**config.mk**
```make
export PLATFORM = ihp-sg13g2
export DESIGN_NAME = psum_acc_spad_flat
export DESIGN_NICKNAME = d
export VERILOG_FILES = /design/src/rtl/psum_acc_spad_pkg.sv /design/src/rtl/psum_acc_spad_if.sv /design/src/rtl/psum_acc_spad_sat_add.sv /design/src/rtl/psum_acc_spad.sv /design/src/flat_wrapper.sv
export SDC_FILE = /design/constraint.sdc
export NUM_CORES = 1
export LEC_CHECK = 0
export ABC_AREA = 1
export BUFFER_PORTS_ARGS = -buffer_cell sg13g2_buf_2
export CAP_MARGIN = 20
export CORE_ASPECT_RATIO = 2
export CORE_MARGIN = 18
export CORE_UTILIZATION = 40
export DETAILED_ROUTE_END_ITERATION = 12
export SYNTH_ARGS = -nofsm -noshare
export SYNTH_HDL_FRONTEND = slang
export SYNTH_SLANG_ARGS = --single-unit
export TNS_END_PERCENT = 30
```
**constraint.sdc**
```tcl
create_clock -name clk -period 3.1 [get_ports clk]
set_input_delay 0.62 -clock clk [delete_from_list [all_inputs] [get_ports clk]]
set_output_delay 0.62 -clock clk [all_outputs]
set_load 0.02 [all_outputs]
```
**src/rtl/psum_acc_spad_pkg.sv**
```systemverilog
// Shared definitions for the partial-sum scratchpad: request opcodes and
// the clear sequencer states.
package psum_acc_spad_pkg;

    typedef enum logic [1:0] {
        OP_READ  = 2'b00,
        OP_WRITE = 2'b01,
        OP_ACC   = 2'b10,
        OP_CLEAR = 2'b11
    } op_e;

    typedef enum logic {
        ST_IDLE  = 1'b0,
        ST_CLEAR = 1'b1
    } state_e;

endpackage

```
**src/rtl/psum_acc_spad_if.sv**
```systemverilog
// Request/response bundle of the partial-sum scratchpad.
interface psum_acc_spad_if
    import psum_acc_spad_pkg::*;
#(
    parameter int DATA_W = 16,
    parameter int ADDR_W = 5
);
    logic                     req_valid;
    logic                     req_ready;
    op_e                      req_op;
    logic [ADDR_W-1:0]        req_addr;
    logic signed [DATA_W-1:0] req_data;
    logic                     rd_valid;
    logic signed [DATA_W-1:0] rd_data;
    logic                     busy;
    logic                     err;

    modport master (
        output req_valid, req_op, req_addr, req_data,
        input  req_ready, rd_valid, rd_data, busy, err
    );

    modport slave (
        input  req_valid, req_op, req_addr, req_data,
        output req_ready, rd_valid, rd_data, busy, err
    );
endinterface

```
**src/rtl/psum_acc_spad_sat_add.sv**
```systemverilog
// Signed adder with optional saturation to the DATA_W range (SAT=1) or
// plain two's-complement wrap (SAT=0).
module sat_add #(
    parameter int DATA_W = 16,
    parameter int SAT    = 1
) (
    input  logic signed [DATA_W-1:0] a,
    input  logic signed [DATA_W-1:0] b,
    output logic signed [DATA_W-1:0] y
);
    localparam logic signed [DATA_W-1:0] MAX_V = {1'b0, {(DATA_W-1){1'b1}}};
    localparam logic signed [DATA_W-1:0] MIN_V = {1'b1, {(DATA_W-1){1'b0}}};

    // Overflow shows up as disagreement between the guard bit and the sign bit.
    function automatic logic signed [DATA_W-1:0] sat_fn(input logic signed [DATA_W:0] s);
        if (s[DATA_W] != s[DATA_W-1]) begin
            return s[DATA_W] ? MIN_V : MAX_V;
        end
        return s[DATA_W-1:0];
    endfunction

    logic signed [DATA_W:0] sum_w;

    assign sum_w = {a[DATA_W-1], a} + {b[DATA_W-1], b};
    assign y     = (SAT != 0) ? sat_fn(sum_w) : sum_w[DATA_W-1:0];
endmodule

```
**src/rtl/psum_acc_spad.sv**
```systemverilog
// Partial-sum scratchpad: read/write/accumulate on a register array with a
// 2-stage accumulate pipeline, result forwarding and a sequential clear-all.
module psum_acc_spad
    import psum_acc_spad_pkg::*;
#(
    parameter int DATA_W = 16,
    parameter int DEPTH  = 24,
    parameter int ADDR_W = 5,
    parameter int SAT    = 1
) (
    input logic            clk,
    input logic            reset,
    psum_acc_spad_if.slave bus
);
    localparam logic [ADDR_W:0]   DEPTH_L = (ADDR_W+1)'(DEPTH);
    localparam logic [ADDR_W-1:0] LAST    = ADDR_W'(DEPTH-1);

    state_e                   state_q, state_d;
    logic [ADDR_W-1:0]        clr_idx_q, clr_idx_d;
    logic                     clearing, accept, in_range;
    logic                     rd_fire, wr_fire, acc_fire, clr_fire;
    logic                     vld_p1;
    logic [ADDR_W-1:0]        addr_p1;
    logic signed [DATA_W-1:0] addend_p1, old_p1, sum_p1;
    logic signed [DATA_W-1:0] mem [DEPTH];

    assign clearing      = (state_q == ST_CLEAR);
    assign bus.busy      = clearing;
    assign bus.req_ready = !clearing;
    assign accept        = bus.req_valid && !clearing && !reset;
    assign in_range      = ({1'b0, bus.req_addr} < DEPTH_L);
    assign rd_fire       = accept && (bus.req_op == OP_READ);
    assign wr_fire       = accept && (bus.req_op == OP_WRITE) && in_range;
    assign acc_fire      = accept && (bus.req_op == OP_ACC) && in_range;
    assign clr_fire      = accept && (bus.req_op == OP_CLEAR);

    // Reset lands in CLEAR so memory is zeroed before first use.
    always_ff @(posedge clk) begin
        if (reset) begin
            state_q   <= ST_CLEAR;
            clr_idx_q <= '0;
        end else begin
            state_q   <= state_d;
            clr_idx_q <= clr_idx_d;
        end
    end

    always_comb begin
        state_d   = state_q;
        clr_idx_d = clr_idx_q;
        case (state_q)
            ST_IDLE: begin
                if (clr_fire) begin
                    state_d   = ST_CLEAR;
                    clr_idx_d = '0;
                end
            end
            ST_CLEAR: begin
                if (clr_idx_q == LAST) state_d = ST_IDLE;
                else                   clr_idx_d = clr_idx_q + 1'b1;
            end
            default: state_d = ST_IDLE;
        endcase
    end

    // Stage 1 -> 2: capture accumulate address and addend at acceptance.
    always_ff @(posedge clk) begin
        if (reset) vld_p1 <= 1'b0;
        else       vld_p1 <= acc_fire;
    end

    always_ff @(posedge clk) begin
        if (acc_fire) begin
            addr_p1   <= bus.req_addr;
            addend_p1 <= bus.req_data;
        end
    end

    assign old_p1 = mem[addr_p1];

    sat_add #(
        .DATA_W(DATA_W),
        .SAT   (SAT)
    ) u_sat_add (
        .a(old_p1),
        .b(addend_p1),
        .y(sum_p1)
    );

    // Later assignments take priority: a same-edge write beats the stage-2 result.
    always_ff @(posedge clk) begin
        if (vld_p1 && !reset) mem[addr_p1]       <= sum_p1;
        if (wr_fire)          mem[bus.req_addr]  <= bus.req_data;
        if (clearing)         mem[clr_idx_q]     <= '0;
    end

    always_ff @(posedge clk) begin
        if (reset) begin
            bus.rd_valid <= 1'b0;
            bus.rd_data  <= '0;
            bus.err      <= 1'b0;
        end else begin
            bus.rd_valid <= rd_fire;
            bus.err      <= accept && (bus.req_op != OP_CLEAR) && !in_range;
            if (rd_fire) begin
                if (!in_range)                               bus.rd_data <= '0;
                else if (vld_p1 && addr_p1 == bus.req_addr)  bus.rd_data <= sum_p1;
                else                                         bus.rd_data <= mem[bus.req_addr];
            end
        end
    end
endmodule

```
**src/flat_wrapper.sv**
```systemverilog
// flat-port wrapper written by rule: the top's interface ports become plain ports
module psum_acc_spad_flat import psum_acc_spad_pkg::*;
#(
    parameter int DATA_W = 16,
    parameter int DEPTH  = 24,
    parameter int ADDR_W = 5,
    parameter int SAT    = 1
)
  (clk, reset, bus_req_valid, bus_req_op, bus_req_addr, bus_req_data, bus_req_ready, bus_rd_valid, bus_rd_data, bus_busy, bus_err);
  psum_acc_spad_if #(.DATA_W(DATA_W), .ADDR_W(ADDR_W)) bus_i ();
  input logic clk;
  input logic reset;
  input wire logic [$bits(bus_i.req_valid)-1:0] bus_req_valid;
  input wire logic [$bits(bus_i.req_op)-1:0] bus_req_op;
  input wire logic [$bits(bus_i.req_addr)-1:0] bus_req_addr;
  input wire logic [$bits(bus_i.req_data)-1:0] bus_req_data;
  output wire logic [$bits(bus_i.req_ready)-1:0] bus_req_ready;
  output wire logic [$bits(bus_i.rd_valid)-1:0] bus_rd_valid;
  output wire logic [$bits(bus_i.rd_data)-1:0] bus_rd_data;
  output wire logic [$bits(bus_i.busy)-1:0] bus_busy;
  output wire logic [$bits(bus_i.err)-1:0] bus_err;
  assign bus_i.req_valid = bus_req_valid;
  assign bus_i.req_op = bus_req_op;
  assign bus_i.req_addr = bus_req_addr;
  assign bus_i.req_data = bus_req_data;
  assign bus_req_ready = bus_i.req_ready;
  assign bus_rd_valid = bus_i.rd_valid;
  assign bus_rd_data = bus_i.rd_data;
  assign bus_busy = bus_i.busy;
  assign bus_err = bus_i.err;
  psum_acc_spad #(.DATA_W(DATA_W), .DEPTH(DEPTH), .ADDR_W(ADDR_W), .SAT(SAT)) u_core (.clk(clk), .reset(reset), .bus(bus_i));
endmodule
```
**ihp-sg13g2_excerpts/config.mk**
```make
# From ihp-sg13g2/config.mk (excerpt)
# The design's config.mk overrides what is set with ?=.
export DONT_USE_CELLS += \
sg13g2_lgcp_1 \
sg13g2_sighold \
sg13g2_slgcp_1 \
sg13g2_dfrbp_2
export CORE_MARGIN ?= 17.5
export PLACE_DENSITY ?= 0.65
export MIN_ROUTING_LAYER    ?= Metal2
export MAX_ROUTING_LAYER    ?= Metal5
```
**ihp-sg13g2_excerpts/tech.lef**
```lef
# From ihp-sg13g2/lef/sg13g2_tech.lef (excerpt)
LAYER Metal2
  TYPE ROUTING ;
  DIRECTION VERTICAL ;
  PITCH 0.48 ;
  WIDTH 0.20 ;
END Metal2
LAYER Metal3
  TYPE ROUTING ;
  DIRECTION HORIZONTAL ;
  PITCH 0.42 ;
  WIDTH 0.20 ;
END Metal3
LAYER Metal4
  TYPE ROUTING ;
  DIRECTION VERTICAL ;
  PITCH 0.48 ;
  WIDTH 0.20 ;
END Metal4
LAYER Metal5
  TYPE ROUTING ;
  DIRECTION HORIZONTAL ;
  PITCH 0.42 ;
  WIDTH 0.20 ;
END Metal5
# From ihp-sg13g2/lef/sg13g2_stdcell.lef (excerpt)
SITE CoreSite
  CLASS CORE ;
  SIZE 0.48 BY 3.78 ;
END CoreSite
```
**ihp-sg13g2_excerpts/setRC.tcl**
```tcl
# From ihp-sg13g2/setRC.tcl (excerpt)
# Resistance in kohm and capacitance in pF, per um of wire. Final timing uses extracted values instead.
set_layer_rc -layer Metal2 -resistance 2.53519E-03 -capacitance 1.69121E-04
set_layer_rc -layer Metal3 -resistance 1.54329E-03 -capacitance 1.82832E-04
set_layer_rc -layer Metal4 -resistance 6.31424E-04 -capacitance 1.66454E-04
set_layer_rc -layer Metal5 -resistance 6.84051E-04 -capacitance 8.57431E-05
set_wire_rc -signal -resistance 2.07259E-03 -capacitance 1.73072E-04
set_wire_rc -clock -resistance 2.48603E-03 -capacitance 1.44812E-04
```
**ihp-sg13g2_excerpts/cells.lib**
```liberty
/* Parts of the Liberty data used for synthesis and timing (excerpt, values as in the source).
   Cells: for some kinds of gate, the type with the most instances after synthesis of the first run.
   Some cells of the worst setup path after synthesis of the first run are included. Delay tables
   are given for some arcs of that path. Further tables are examples, with their first few index
   points only. Other cells, attributes and tables are omitted. */
/* ihp-sg13g2/lib/sg13g2_stdcell_typ_1p20V_25C.lib */
library (sg13g2_stdcell_typ_1p20V_25C) {
  delay_model : table_lookup;
  capacitive_load_unit (1,pf);
  leakage_power_unit : "1pW";
  time_unit : "1ns";
  voltage_unit : "1V";
  nom_temperature : 25;
  nom_voltage : 1.2;
  operating_conditions (sg13g2_stdcell_typ_1p20V_25C) {
    process : 1;
    temperature : 25;
    voltage : 1.2;
  }
  lu_table_template (TIMING_DELAY_7x7ds1) {
    variable_1 : input_net_transition;
    variable_2 : total_output_net_capacitance;
  }
  power_lut_template (passive_POWER_7x1ds1) {
    variable_1 : input_transition_time;
  }
  cell (sg13g2_a21oi_1) {
    area : 9.072;
    cell_leakage_power : 114.477;
    pin (Y) {
      direction : "output";
      function : "!((A1*A2)+B1)";
    }
    pin (A1) {
      direction : "input";
      capacitance : 0.00301392;
      rise_capacitance : 0.00298592;
      fall_capacitance : 0.00304192;
    }
    pin (A2) {
      direction : "input";
      capacitance : 0.00304949;
      rise_capacitance : 0.00309582;
      fall_capacitance : 0.00300316;
    }
    pin (B1) {
      direction : "input";
      capacitance : 0.00287829;
      rise_capacitance : 0.0029488;
      fall_capacitance : 0.00280779;
    }
  }
  cell (sg13g2_and2_2) {
    area : 10.8864;
    pin (X) {
      direction : "output";
      function : "(A*B)";
      timing () {
        related_pin : "B";
        timing_sense : positive_unate;
        timing_type : combinational;
        cell_fall (TIMING_DELAY_7x7ds1) {
          index_1 ("0.0186, 0.0966, 0.174, 0.3294, 0.6408, 1.263, 2.5074");
          index_2 ("0.001, 0.0468, 0.078, 0.1296, 0.216, 0.36, 0.6");
          values ( \
            "0.074497, 0.139171, 0.174708, 0.232381, 0.328443, 0.488032, 0.753832", \
            "0.114146, 0.179688, 0.215261, 0.273043, 0.369015, 0.528655, 0.794549", \
            "0.142229, 0.209803, 0.245501, 0.303353, 0.399345, 0.559058, 0.824932", \
            "0.18397, 0.255724, 0.29167, 0.349391, 0.445371, 0.605014, 0.870596", \
            "0.242549, 0.323511, 0.359714, 0.41697, 0.512888, 0.672195, 0.937362", \
            "0.315957, 0.410957, 0.44954, 0.508176, 0.602222, 0.761617, 1.02617", \
            "0.411332, 0.526276, 0.568827, 0.629233, 0.725502, 0.883789, 1.14748" \
          );
        }
      }
    }
    pin (A) {
      direction : "input";
      capacitance : 0.00253864;
      rise_capacitance : 0.00254264;
      fall_capacitance : 0.00253463;
    }
    pin (B) {
      direction : "input";
      capacitance : 0.00255322;
      rise_capacitance : 0.00261141;
      fall_capacitance : 0.00249503;
    }
  }
  cell (sg13g2_buf_1) {
    area : 7.2576;
    cell_leakage_power : 110.317;
    pin (X) {
      direction : "output";
      function : "A";
    }
    pin (A) {
      direction : "input";
      capacitance : 0.00226339;
      rise_capacitance : 0.00229273;
      fall_capacitance : 0.00223405;
    }
  }
  cell (sg13g2_dfrbpq_1) {
    area : 48.9888;
    cell_leakage_power : 510.516;
    pin (Q) {
      direction : "output";
      function : "IQ";
    }
    pin (CLK) {
      direction : "input";
      capacitance : 0.00276968;
      rise_capacitance : 0.00296935;
      fall_capacitance : 0.00253673;
      internal_power () {
        rise_power (passive_POWER_7x1ds1) {
          index_1 ("0.0186, 0.0966, 0.174");
          values ( \
            "0.0110468, 0.0106605, 0.0106869" \
          );
        }
      }
    }
    pin (D) {
      direction : "input";
      capacitance : 0.00141962;
      rise_capacitance : 0.00140953;
      fall_capacitance : 0.00142972;
    }
    pin (RESET_B) {
      direction : "input";
      capacitance : 0.00508666;
      rise_capacitance : 0.00509659;
      fall_capacitance : 0.00507838;
    }
    ff (IQ,IQN) {
      clear : "RESET_B'";
      clocked_on : "CLK";
      next_state : "D";
    }
  }
  cell (sg13g2_inv_1) {
    area : 5.4432;
    cell_leakage_power : 63.0032;
    pin (Y) {
      direction : "output";
      function : "!(A)";
    }
    pin (A) {
      direction : "input";
      capacitance : 0.00286745;
      rise_capacitance : 0.0029192;
      fall_capacitance : 0.00281571;
    }
  }
  cell (sg13g2_nand2_1) {
    area : 7.2576;
    pin (Y) {
      direction : "output";
      function : "!(A*B)";
      timing () {
        related_pin : "A";
        timing_sense : negative_unate;
        timing_type : combinational;
        cell_fall (TIMING_DELAY_7x7ds1) {
          index_1 ("0.0186, 0.0966, 0.174, 0.3294, 0.6408, 1.263, 2.5074");
          index_2 ("0.001, 0.0234, 0.039, 0.0648, 0.108, 0.18, 0.3");
          values ( \
            "0.0301493, 0.124142, 0.187883, 0.29313, 0.469409, 0.762919, 1.25192", \
            "0.0529312, 0.165599, 0.230177, 0.335584, 0.511926, 0.805905, 1.2946", \
            "0.0657727, 0.201198, 0.27019, 0.377409, 0.55381, 0.84744, 1.33675", \
            "0.083334, 0.257155, 0.338092, 0.455491, 0.636576, 0.930417, 1.41947", \
            "0.108238, 0.339725, 0.442995, 0.58445, 0.789091, 1.09727, 1.58804", \
            "0.142924, 0.458353, 0.594399, 0.778627, 1.03151, 1.38982, 1.91688", \
            "0.191579, 0.617376, 0.80621, 1.05328, 1.38733, 1.84044, 2.47157" \
          );
        }
      }
    }
    pin (A) {
      direction : "input";
      capacitance : 0.00288593;
      rise_capacitance : 0.00292764;
      fall_capacitance : 0.00284422;
    }
    pin (B) {
      direction : "input";
      capacitance : 0.00297812;
      rise_capacitance : 0.00309603;
      fall_capacitance : 0.0028602;
    }
  }
  cell (sg13g2_o21ai_1) {
    area : 9.072;
    cell_leakage_power : 126.64;
    pin (Y) {
      direction : "output";
      function : "!((A1+A2)*B1)";
    }
    pin (A1) {
      direction : "input";
      capacitance : 0.00337155;
      rise_capacitance : 0.00346418;
      fall_capacitance : 0.00327892;
    }
    pin (A2) {
      direction : "input";
      capacitance : 0.0033406;
      rise_capacitance : 0.00352754;
      fall_capacitance : 0.00315366;
    }
    pin (B1) {
      direction : "input";
      capacitance : 0.00320963;
      rise_capacitance : 0.00329962;
      fall_capacitance : 0.00311964;
    }
  }
}
```
* Cells and area after synthesis of the first run, for the excerpt's cell types *
instances and area
  library cell                   number  total area (um^2)
  o21ai_1                        773     7012.7
  dfrbpq_1                       435     21310.1
  a21oi_1                        424     3846.5
  inv_1                          280     1524.1
  buf_1                          255     1850.7
  nand2_1                        220     1596.7
  and2_2                         13      141.5
  types not in the excerpt (27)  1119    12970.4
  all cells                      3519    50252.6

* Cell delays on the worst setup path before layout of the first run *
OpenSTA, ideal clock, no wires.

launch
  kind = flip-flop to flip-flop
  launch clock arrival = 0.0000 ns

arcs
  library cell      pins    edges       input transition (ns)  output load (pF)  cell delay (ns)  arrival at the output (ns)
  dfrbpq_1          CLK->Q  rise->rise  0.0000                 0.0173            0.1948           0.1948
  buf_16            A->X    rise->rise  0.0798                 0.0928            0.1040           0.2988
  buf_8             A->X    rise->rise  0.0392                 0.0404            0.0813           0.3801
  buf_8             A->X    rise->rise  0.0343                 0.0395            0.0786           0.4587
  buf_8             A->X    rise->rise  0.0336                 0.0379            0.0776           0.5363
  buf_8             A->X    rise->rise  0.0328                 0.0384            0.0774           0.6138
  buf_8             A->X    rise->rise  0.0330                 0.0395            0.0780           0.6918
  buf_8             A->X    rise->rise  0.0336                 0.0394            0.0782           0.7700
  buf_8             A->X    rise->rise  0.0335                 0.0333            0.0758           0.8457
  buf_4             A->X    rise->rise  0.0306                 0.0388            0.1082           0.9540
  buf_4             A->X    rise->rise  0.0554                 0.0326            0.1165           1.0704
  buf_4             A->X    rise->rise  0.0503                 0.0340            0.1149           1.1854
  [... 7 more ...]  --      --          --                     --                --               --
  xnor2_1           B->Y    rise->rise  0.1184                 0.0059            0.1214           1.8926
  nand2_1           A->Y    rise->fall  0.0934                 0.0056            0.0751           1.9676
  inv_1             A->Y    fall->rise  0.0569                 0.0060            0.0468           2.0144
  nand2_2           B->Y    rise->fall  0.0396                 0.0055            0.0501           2.0645
  nand2_2           A->Y    fall->rise  0.0330                 0.0087            0.0358           2.1003
  buf_8             A->X    rise->rise  0.0386                 0.0234            0.0743           2.1746
  buf_8             A->X    rise->rise  0.0260                 0.0568            0.0814           2.2560
  nand2_2           A->Y    rise->fall  0.0416                 0.0054            0.0442           2.3001
  and2_2            B->X    fall->fall  0.0354                 0.0084            0.0935           2.3937
  buf_8             A->X    fall->fall  0.0295                 0.0461            0.0842           2.4779
  buf_16            A->X    fall->fall  0.0330                 0.0315            0.0754           2.5533
  o21ai_1           A2->Y   fall->rise  0.0224                 0.0014            0.0628           2.6161

at the end point
  data arrival time = 2.6161 ns
  required time = 2.9717 ns
  setup slack = 0.3556 ns

==> results of run 1 <==
-- worst min-delay path, stage by stage, from the launching register on --
cell      delay, ps
dfrbpq_1        170
nand2_1          40
o21ai_1          40
-- path summary, 6_finish.rpt --
check	from	to	slack [ps]	cells past startpoint
worst max-delay path	flop	u_core.mem[8][6]$_DFFE_PP_	-410	33
worst min-delay path	u_core.addend_p1[10]$_DFFE_PP_	u_core.addend_p1[10]$_DFFE_PP_	290	2
worst max register to register	flop	u_core.mem[8][6]$_DFFE_PP_	-410	33
worst min register to register	u_core.addend_p1[10]$_DFFE_PP_	u_core.addend_p1[10]$_DFFE_PP_	290	2
-- registers in the layout, summed over array words and instances (netlist names), named ones only --
register and cells:
u_core.bus.err 1, u_core.bus.rd_data 16, u_core.addend_p1 16, u_core.bus.busy 1, u_core.mem 384, u_core.addr_p1 5
u_core.bus.rd_valid 1, u_core.vld_p1 1, u_core.clr_idx_q 5
-- cell usage after synthesis (35+ instances only) --
cell type / instances
buf_2: 62
o21ai_1: 773
nand3_1: 202
inv_1: 280
buf_1: 255
a21oi_1: 424
nor3_1: 54
nand2b_1: 36
a22oi_1: 405
nor2_1: 115
buf_16: 35
dfrbpq_1: 435
nand2_1: 220
buf_8: 37
-- logic make-up after synthesis --
logic type,Yosys count,share of synthesized area
AOI/OAI and AO/OA,1620,0.308
and+or+nand+nor,724,0.122
buffers and inverters,722,0.140
DFF,435,0.424
xor gates and xnor gates,15,0.00433
muxes,2,0.000722
other,1,0.000144
-- cell type report --
class                      count  area share
multi-input combinational   2361       0.367
inverter                     303      0.0290
tie                          435      0.0525
timing repair buffer         857       0.147
sequential                   435       0.355
clock buffer                  66      0.0498
-- where the power goes --
part / internal (mW) / switching [mW]
registers: 7.66 / 0.0264
logic: 0.328 / 0.642
clock network: 3.09 / 1.77
total: 11.1 / 2.44
-- repair_timing --
| item | CTS | global route |
|---|---|---|
| pin swaps | 15 | 23 |
| setup buffers | 76 | 27 |
| endpoints found under the setup margin | 377 | 400 |
| gates resized for setup | 87 | 45 |
-- per-layer routing --
layer | vias up | global-route usage | wire [µm]
Metal5 | - | 0 | 465
Metal4 | 100 | 0.0601 | 36500
Metal3 | 2845 | 0.169 | 58200
Metal2 | 14808 | 0.368 | 77400
Metal1 | 14179 | - | -
-- cells in the final DEF (no fill, tap or decap), types with 36 or more instances in the layout --
master and n:
buf_16 89, inv_1 280, buf_4 53, nand2_1 201
nor2_1 114, tiehi 435, a22oi_1 405, nand2b_1 36
buf_8 69, a21oi_1 413, nand3_1 202, nor3_1 54
buf_1 576, nand2_2 41, dfrbpq_1 433, buf_2 136
o21ai_1 773
-- metrics by stage --
step	cell area, µm²	instances	total power, mW	worst slack [ps]
after floorplan	53400	3953	8.32	356
after global placement	55200	4298	8.58	-273
after detailed placement	55200	4298	8.59	-321
after CTS	59500	4438	13.4	-230
after global routing	60100	4457	13.8	-707
final	60100	4457	13.5	-411
==> qor.txt, run 1 <==
Status - finished, violations left
Failing checks - setup timing
Syn Inst Count - 3,519
DRC - 0
Critical Path Max Stage Delay - 200 ps
IO Port Bufs - 45
Reg clk slew, reported paths - 30 ps
Hpwl dp - 137,000 µm
CTS tree - built
Antenna violations before repair - 0
Ports - 46
Netlist Area Pre-Place - 0.0503 mm²
Final Hold Fails - 0
Register area - 0.0213 mm²
WL final - 173,000 µm
Crit share post-route - 1.13
Largest net degree at the start of global routing - 9
Power per Cell Area - 225 mW/mm²
Final design utilization - 0.482
N_diodes - 0
Area leader, netlist - dfrbpq_1
Relative slew slack - 0.631
Max Clock Skew - 13.2 ps
Synth area leaders - dfrbpq_1 42%, o21ai_1 14%, a22oi_1 8.7%, a21oi_1 7.7%, buf_1 3.7%
Critical Path Sink Type - flop
Multi-input gate area - 0.0220 mm²
CTS Buf Count - 64
Detailed-route via count - 31,932
Worst skew pair latency - 310 ps
Area growth from synthesis to layout - 19.6%
Drt pass-1 iters - 5
Setup WS post-layout - -411 ps
Routed Antenna Nets - 0
Setup tns final - -132,490 ps
FP Rows - 132
Die width - 287 µm
Final #Nets - 4,483
Synth Warn # - 1
CP Launch Type - flop
Initial DRC Count - 4,407
Peak Freq - 285 MHz
Share of layout cells above drive strength 1 - 0.0998
Die Y - 537 µm
Well tap count - 0
Cell family with most CP delay - simple AND/OR/NAND/NOR gates
Max Slew Vio Count - 0
Dominant synthesized flop cell - dfrbpq_1
Crit Path Max Fanout - 8
#FFs+latches synth - 435
Unique masters post-synth - 34
Initial Utilization - 0.403
CORE AREA - 0.125 mm²
RSZ-0062 raised after global routing - yes
Max VDD drop - 7.37 mV
Crit path time final - 3510 ps
Critical Path Slowest Stage Cell - buf_1
GRT overflow - 0
Kind of critical path - flop to flop
Avg WL per Cell - 38.7 µm
# setup viols final - 400
GRT Total Usage - 0.143
Area share of the largest cell type after synthesis - 0.424
Final GP Congestion - 0.609
Htree depth - 3
Layout fillers - 7,535
First-pass GRT wire length - 238,000 µm
Leak - 4330 nW
HP Class - flop to flop
Critical Path AT - 3680 ps
Hold WS - 289 ps
Sequential element share of the synthesized area - 0.424
Cts hold-fix bufs - 0
Clk buf depth - 3
Sink Count - 435
Max-fanout violation count - 0
Die ar. - 0.154 mm²
Syn Area/Cell - 14.3 µm²
Via count of the first global-routing pass - 27,651
Max_cap viols - 0
Vias per Instance - 7.16
CP Buf/Inv Count - 6
Cell mode on critical path - nand2_2
Measured slew at the worst slew-check pin - 924 ps
Clk root buf - buf_16
Worst Path Required - 3270 ps
(Power assumes the default switching activity.)
==> run 2, diff against run 1 <==
- SYNTH_HIERARCHICAL: not set -> 1
==> run 2 against run 1 <==
The run still ends with setup timing unresolved. Clock skew decreased by 0.94 ps. Clock power rose by 1%. Global-route usage is 0.13 points lower. Fmax up 8.7%. Critical endpoint is now u_core/bus.rd_data[5]$_SDFFE_PP0P_. Register-to-register slack improved by 280 ps.
==> qor.txt, run 2 <==
Status - finished, violations left
Failing checks - setup timing
WL final - 194,000 µm (+12%)
Routed Antenna Nets - 0 (unchanged)
Area growth from synthesis to layout - 17.5%
Area share of the largest cell type after synthesis - 0.369 (-0.0551)
Max-fanout violation count - 0 (unchanged)
Kind of critical path - flop to flop
Hpwl dp - 159,000 µm (+16%)
Via count of the first global-routing pass - 31,717 (+15%)
Critical Path Max Stage Delay - 230 ps (+30 ps)
Cell mode on critical path - nand2_2
Count leader, synth - nand3_1
HP Class - flop to flop
Layout fillers - 8,941 (+19%)
IO Port Bufs - 45 (unchanged)
CTS tree - built
First-pass GRT wire length - 270,000 µm (+13%)
Critical R2R Capture - u_core/bus.rd_data[5]$_SDFFE_PP0P_
Final GP Congestion - 0.611 (+0.33%)
Antenna violations before repair - 0 (unchanged)
GRT overflow - 0 (unchanged)
GRT Total Usage - 0.142 (-0.00127)
FP Rows - 141 (+6.8%)
Crit share post-route - 1.04 (-0.0910)
Critical Path AT - 3410 ps (-270 ps)
Detailed-route via count - 35,687 (+12%)
Max FFs per register - 384 (unchanged)
Avg WL per Cell - 35.7 µm (-7.8%)
Power per Cell Area - 208 mW/mm² (-7.7%)
Most flop-heavy register - u_core/mem
Initial DRC Count - 4,007 (-9.1%)
Setup tns final - -10,850 ps (+121,650 ps)
N_diodes - 0 (unchanged)
Die Y - 573 µm (+6.7%)
#FFs+latches synth - 435 (unchanged)
Max Slew Vio Count - 0 (unchanged)
Max VDD drop - 11.6 mV (+57%)
# setup viols final - 311 (-22%)
Area leader, netlist - dfrbpq_1
CP Launch Type - flop
Worst skew pair latency - 320 ps (about the same)
Drt pass-1 iters - 5 (unchanged)
Max Clock Skew - 12.3 ps (-0.939 ps)
Critical Path Sink Type - flop
Dominant synthesized flop cell - dfrbpq_1
Setup WS post-layout - -129 ps (+282 ps)
Htree depth - 3 (unchanged)
R2R cell count - 36 (+9.1%)
Sink Count - 435 (unchanged)
Ports - 46 (unchanged)
DRC - 0 (unchanged)
CTS Buf Count - 64 (unchanged)
R2R Setup Slk - -130 ps (+280 ps)
Hold endpoint - u_core/bus.rd_data[7]$_SDFFE_PP0P_
Commonest non-fill, non-tap cells in the layout - 1,237 x nand3_1, 1,121 x nand2_1, 579 x buf_1, 435 x tiehi, 433 x dfrbpq_1
RSZ-0062 raised after global routing - yes
Number of cells after detailed placement - 5,312 (+24%)
CORE AREA - 0.143 mm² (+15%)
Commonest non-fill, non-tap cell in the layout - nand3_1
Final Hold Fails - 0 (unchanged)
Critical Path Slowest Stage Cell - dfrbpq_2
Syn Inst Count - 4,510 (+28%)
Fin cells - 5,431 (+22%)
Die ar. - 0.175 mm² (+13%)
Well tap count - 0 (unchanged)
Syn Area/Cell - 12.8 µm² (-10%)
Leak - 4990 nW (+15%)
Relative slew slack - 0.676 (+0.0443)
Final #Nets - 5,457 (+22%)
Worst Path Required - 3280 ps (about the same)
Cell family with most CP delay - simple AND/OR/NAND/NOR gates
Crit Path Max Fanout - 8 (unchanged)
Peak Freq - 310 MHz (+8.7%)
Max_cap viols - 0 (unchanged)
Share of layout cells above drive strength 1 - 0.140 (+0.0399)
Initial Utilization - 0.404 (+0.00102)
Crit path time final - 3230 ps (-282 ps)
Synth Warn # - 5 (+4)
Sequential element share of the synthesized area - 0.369 (-0.0551)
Worst Hold Launch - u_core/bus.rd_data[7]$_SDFFE_PP0P_
Measured slew at the worst slew-check pin - 813 ps (-111 ps)
Synth area leaders - dfrbpq_1 37%, nand3_1 19%, nand2_1 15%, nand2_2 4.5%, buf_8 3.2%
CP Buf/Inv Count - 8 (+2)
Clk root buf - buf_16
Biggest regs - u_core/mem: 384 flops, u_core/addend_p1: 16 flops, u_core/bus.rd_data: 16 flops
Clk buf depth - 3 (unchanged)
Top post-synthesis cells by count - 1,237 x nand3_1, 1,157 x nand2_1, 435 x dfrbpq_1
Hold Path Cell Cnt - 2 (unchanged)
Vias per Instance - 6.57 (-8.3%)
Largest net degree at the start of global routing - 9 (unchanged)
Netlist Area Pre-Place - 0.0578 mm² (+15%)
Unique masters post-synth - 32 (-5.9%)
Die width - 305 µm (+6.3%)
Reg clk slew, reported paths - 30 ps (about the same)
run 2: changes by cell type after synthesis, sizes merged, moves of 7 or more:
cell    previous run  this run
nor2             115       150
buf              419       470
inv              303       195
nand2            242      1395
nand3            202      1237
a22oi            405        17
nand2b            37       192
xor2               5        15
a221oi             7         0
nor2b             17        36
a21oi            428       133
o21ai            773       161
nor3              54        22
nand3b            19         0
run 2: how the worst max path moves through the flow:
stage	end	cells past startpoint	slack [ps]	start
3_3_place_gp	u_core/mem[3][12]$_DFFE_PP_	25	-220	flop
4_1_cts	u_core/mem[7][12]$_DFFE_PP_	35	6	flop
6_report	u_core/bus.rd_data[5]$_SDFFE_PP0P_	36	-130	flop
3_5_place_dp	u_core/mem[7][12]$_DFFE_PP_	34	-220	flop
5_1_grt	u_core/mem[13][3]$_DFFE_PP_	35	-330	flop
2_1_floorplan	u_core/mem[0][14]$_DFFE_PP_	35	170	flop
run 2: per-layer routing:
| layer | up-vias | global-route usage | routed length (µm) | part of all wire |
|---|---|---|---|---|
| Metal1 | 16459 | - | - | - |
| Metal2 | 16352 | 0.373 | 92400 | 0.48 |
| Metal3 | 2787 | 0.156 | 61300 | 0.32 |
| Metal4 | 89 | 0.0679 | 39800 | 0.20 |
| Metal5 | - | 0.000273 | 620 | 0.0032 |
run 2: layout make-up:
class                           instances  area (µm²)  area share
Tie cell                              435        3160      0.0465
Multi-Input combinational cell       3409       29600       0.437
Clock buffer                           66        2990      0.0441
Sequential cell                       435       21300       0.314
Timing Repair Buffer                  891        9550       0.141
Inverter                              195        1220      0.0179
run 2: where the power goes:
| group | total (mW) | switching [mW] | internal [mW] |
|---|---|---|---|
| registers | 7.70 | 0.0408 | 7.66 |
| clock network | 4.93 | 1.83 | 3.09 |
| logic | 1.46 | 0.878 | 0.584 |
run 2: timing repair:
| item | in CTS | in global routing |
|---|---|---|
| pin swaps | 7 | 50 |
| hold buffers | 0 | 0 |
| setup buffers | 11 | 49 |
| resized for setup | 36 | 160 |
| setup endpoints to repair | 393 | 400 |
run 2: tightest hold or removal path, stage by stage, from the launching register on:
cell	delay (ps)
dfrbpq_1	170
nand2_1	40
a21oi_1	50
run 2: stage by stage:
stage	area, µm²	worst slack (ps)	power, mW	utilization	hold slack (ps)
6_report	67900	-129	14.1	0.474	301
5_1_grt	67900	-327	14.4	0.474	318
4_1_cts	66300	5.89	13.9	0.464	305
3_5_place_dp	63100	-222	9.02	0.441	297
3_3_place_gp	63100	-217	9.02	0.441	293
2_1_floorplan	60900	171	8.39	-	276
run 2: cells by family (layout without fill, tap and decap cells):
logic type | count (synthesis) | after routing | synth area share
other | 1 | 435 | 0.000126
XOR/XNOR | 23 | 23 | 0.00578
AO/OA/AOI/OAI | 322 | 322 | 0.0522
flip-flops | 435 | 435 | 0.369
AND/OR/NAND/NOR | 3064 | 3064 | 0.452
buffers and inverters | 665 | 1152 | 0.121
==> run 3, diff against run 2 <==
- SLEW_MARGIN: not set -> 10
- clock period: 3.1 -> 2.9 ns (I/O delays scaled with it)
==> run 3 against run 2 <==
The flow still finishes with violations (setup timing). Clock skew increased by 2.6 ps. Critical path depth decreased by 3. Die area unchanged. Sequential power increased by 6.9%. Clock power increased by 7.1%. Core utilization increased by 0.62 points. Global-route usage increased by 0.31 points. Routed wire length increased by 2.2%.
==> qor.txt, run 3 (same netlist as run 2, synthesis figures left out) <==
Clk buf depth - 3 (unchanged)
First-pass GRT wire length - 274,000 µm (+1.6%)
Commonest non-fill, non-tap cells in the layout - 1,237 x nand3_1, 1,112 x nand2_1, 648 x buf_1, 435 x tiehi, 433 x dfrbpq_1
Biggest regs - u_core/mem: 384 flops, u_core/addend_p1: 16 flops, u_core/bus.rd_data: 16 flops
Crit Path Max Fanout - 8 (unchanged)
Critical Path Slowest Stage Cell - dfrbpq_2
Power per Cell Area - 220 mW/mm² (+6.1%)
Max layer used - Metal5
WL final - 198,000 µm (+2.2%)
Antenna violations before repair - 0 (unchanged)
CP Launch Type - flop
Share of layout cells above drive strength 1 - 0.143 (+0.00334)
Initial Utilization - 0.404 (unchanged)
Worst skew pair latency - 320 ps (about the same)
Die ar. - 0.175 mm² (unchanged)
Cts hold-fix bufs - 0 (unchanged)
Max Slew Vio Count - 0 (unchanged)
Critical Path Sink Type - flop
Final #Nets - 5,547 (+1.6%)
Peak Freq - 312 MHz (+0.86%)
Worst Path Required - 3090 ps (-190 ps)
DR WL Metal3 - 61,000 µm (-0.51%)
RSZ-0062 raised after global routing - yes
Max Clock Skew - 14.9 ps (+2.63 ps)
Max VDD drop - 13.7 mV (+18%)
Well tap count - 0 (unchanged)
Cell mode on critical path - nand2_2
Failing checks - setup timing
Critical Path AT - 3390 ps (-20 ps)
IO Port Bufs - 45 (unchanged)
Largest net degree at the start of global routing - 9 (unchanged)
Crit share post-route - 1.10 (+0.0623)
CTS tree - built
Setup tns final - -83,920 ps (-73,080 ps)
Area growth from synthesis to layout - 19.0%
Metal4 wire length - 44,500 µm (+12%)
N_diodes - 0 (unchanged)
Detailed-route via count - 36,155 (+1.3%)
Initial DRC Count - 4,190 (+4.6%)
Final design utilization - 0.481 (+0.00615)
CORE AREA - 0.143 mm² (unchanged)
Max_cap viols - 0 (unchanged)
Critical Path Max Stage Delay - 200 ps (-30 ps)
Status - finished, violations left
DRC - 0 (unchanged)
# setup viols final - 400 (+29%)
Final GP Congestion - 0.582 (-4.6%)
Commonest non-fill, non-tap cell in the layout - nand3_1
Tot Pwr - 15.1 mW (+7.4%)
Final Hold Fails - 0 (unchanged)
Max-fanout violation count - 0 (unchanged)
Routed Antenna Nets - 0 (unchanged)
Drt pass-1 iters - 5 (unchanged)
Max FFs per register - 384 (unchanged)
Crit path time final - 3200 ps (-27.7 ps)
Clk root buf - buf_16
CTS Buf Count - 64 (unchanged)
Measured slew at the worst slew-check pin - 711 ps (-102 ps)
Die width - 305 µm (unchanged)
Reg clk slew, reported paths - 30 ps (about the same)
Most flop-heavy register - u_core/mem
Sink Count - 435 (unchanged)
Leak - 4950 nW (-0.74%)
GRT overflow - 0 (unchanged)
Ports - 46 (unchanged)
Hpwl dp - 163,000 µm (+2.5%)
Htree depth - 3 (unchanged)
Layout fillers - 8,865 (-0.85%)
Vias per Instance - 6.55 (-0.34%)
Relative slew slack - 0.716 (+0.0408)
Setup WS post-layout - -302 ps (-172 ps)
GRT Total Usage - 0.145 (+0.00311)
Die Y - 573 µm (unchanged)
Kind of critical path - flop to flop
DRT Metal2 WL - 92,500 µm (+0.12%)
Via count of the first global-routing pass - 32,142 (+1.3%)
FP Rows - 141 (unchanged)
HP Class - flop to flop
Avg WL per Cell - 35.9 µm (+0.55%)
[run 3: cell types whose count changed in the layout (fill, tap and decap cells not counted), sizes merged]
| cell | change |
|---|---|
| buf | +90 |
[run 3: what timing repair did]
action | 4_1_cts | 5_1_grt
pin swaps | 27 | 51
setup buffers | 72 | 30
resized for setup | 92 | 101
hold endpoints to repair | 0 | 0
endpoints found under the setup margin | 400 | 400
[run 3: routing by layer]
layer | vias to the layer above | track usage
Metal5 | - | 0
Metal1 | 16673 | -
Metal2 | 16455 | 0.378
Metal4 | 65 | 0.0785
Metal3 | 2962 | 0.155
[run 3: area by class of cell]
class                           count  area (µm²)  share of cell area
Clock buffer                       66        2990              0.0436
Inverter                          195        1220              0.0177
Multi-Input combinational cell   3409       29700               0.431
Sequential cell                   435       21300               0.310
Tie cell                          435        3160              0.0459
Timing Repair Buffer              981       10400               0.151
[run 3: critical path, delay by kind of cell (launching register included)]
family,cells,cell delay [ps]
buffers and inverters,6,570
DFF,1,200
xor gates and xnor gates,1,170
AOI/OAI and AO/OA,3,270
and+or+nand+nor,23,1860
[run 3: path summary, 6_finish.rpt]
path | to | start | cells past startpoint | slack (ps)
hold / removal | u_core/bus.rd_data[13]$_SDFFE_PP0P_ | u_core/bus.rd_data[13]$_SDFFE_PP0P_ | 2 | 300
setup / recovery | u_core/mem[20][12]$_DFFE_PP_ | flop | 33 | -300
setup reg to reg | u_core/mem[20][12]$_DFFE_PP_ | flop | 33 | -300
hold reg to reg | u_core/bus.rd_data[13]$_SDFFE_PP0P_ | u_core/bus.rd_data[13]$_SDFFE_PP0P_ | 2 | 300
[run 3: power by group]
part / total (mW) / switching, mW / internal, mW
clock network: 5.28 / 1.97 / 3.31
registers: 8.23 / 0.0424 / 8.19
logic: 1.63 / 0.966 / 0.666
total: 15.1 / 2.97 / 12.2
[run 3: per-stage QoR]
| stage | cells | instance area, µm² | setup slack (ps) | hold WS [ps] |
|---|---|---|---|---|
| 5_1_grt | 5521 | 68700 | -525 | 322 |
| 3_3_place_gp | 5382 | 63800 | -317 | 293 |
| 3_5_place_dp | 5382 | 63800 | -340 | 297 |
| 6_report | 5521 | 68700 | -302 | 301 |
| 4_1_cts | 5503 | 67800 | -141 | 306 |
| 2_1_floorplan | 4944 | 60900 | -29.0 | 276 |
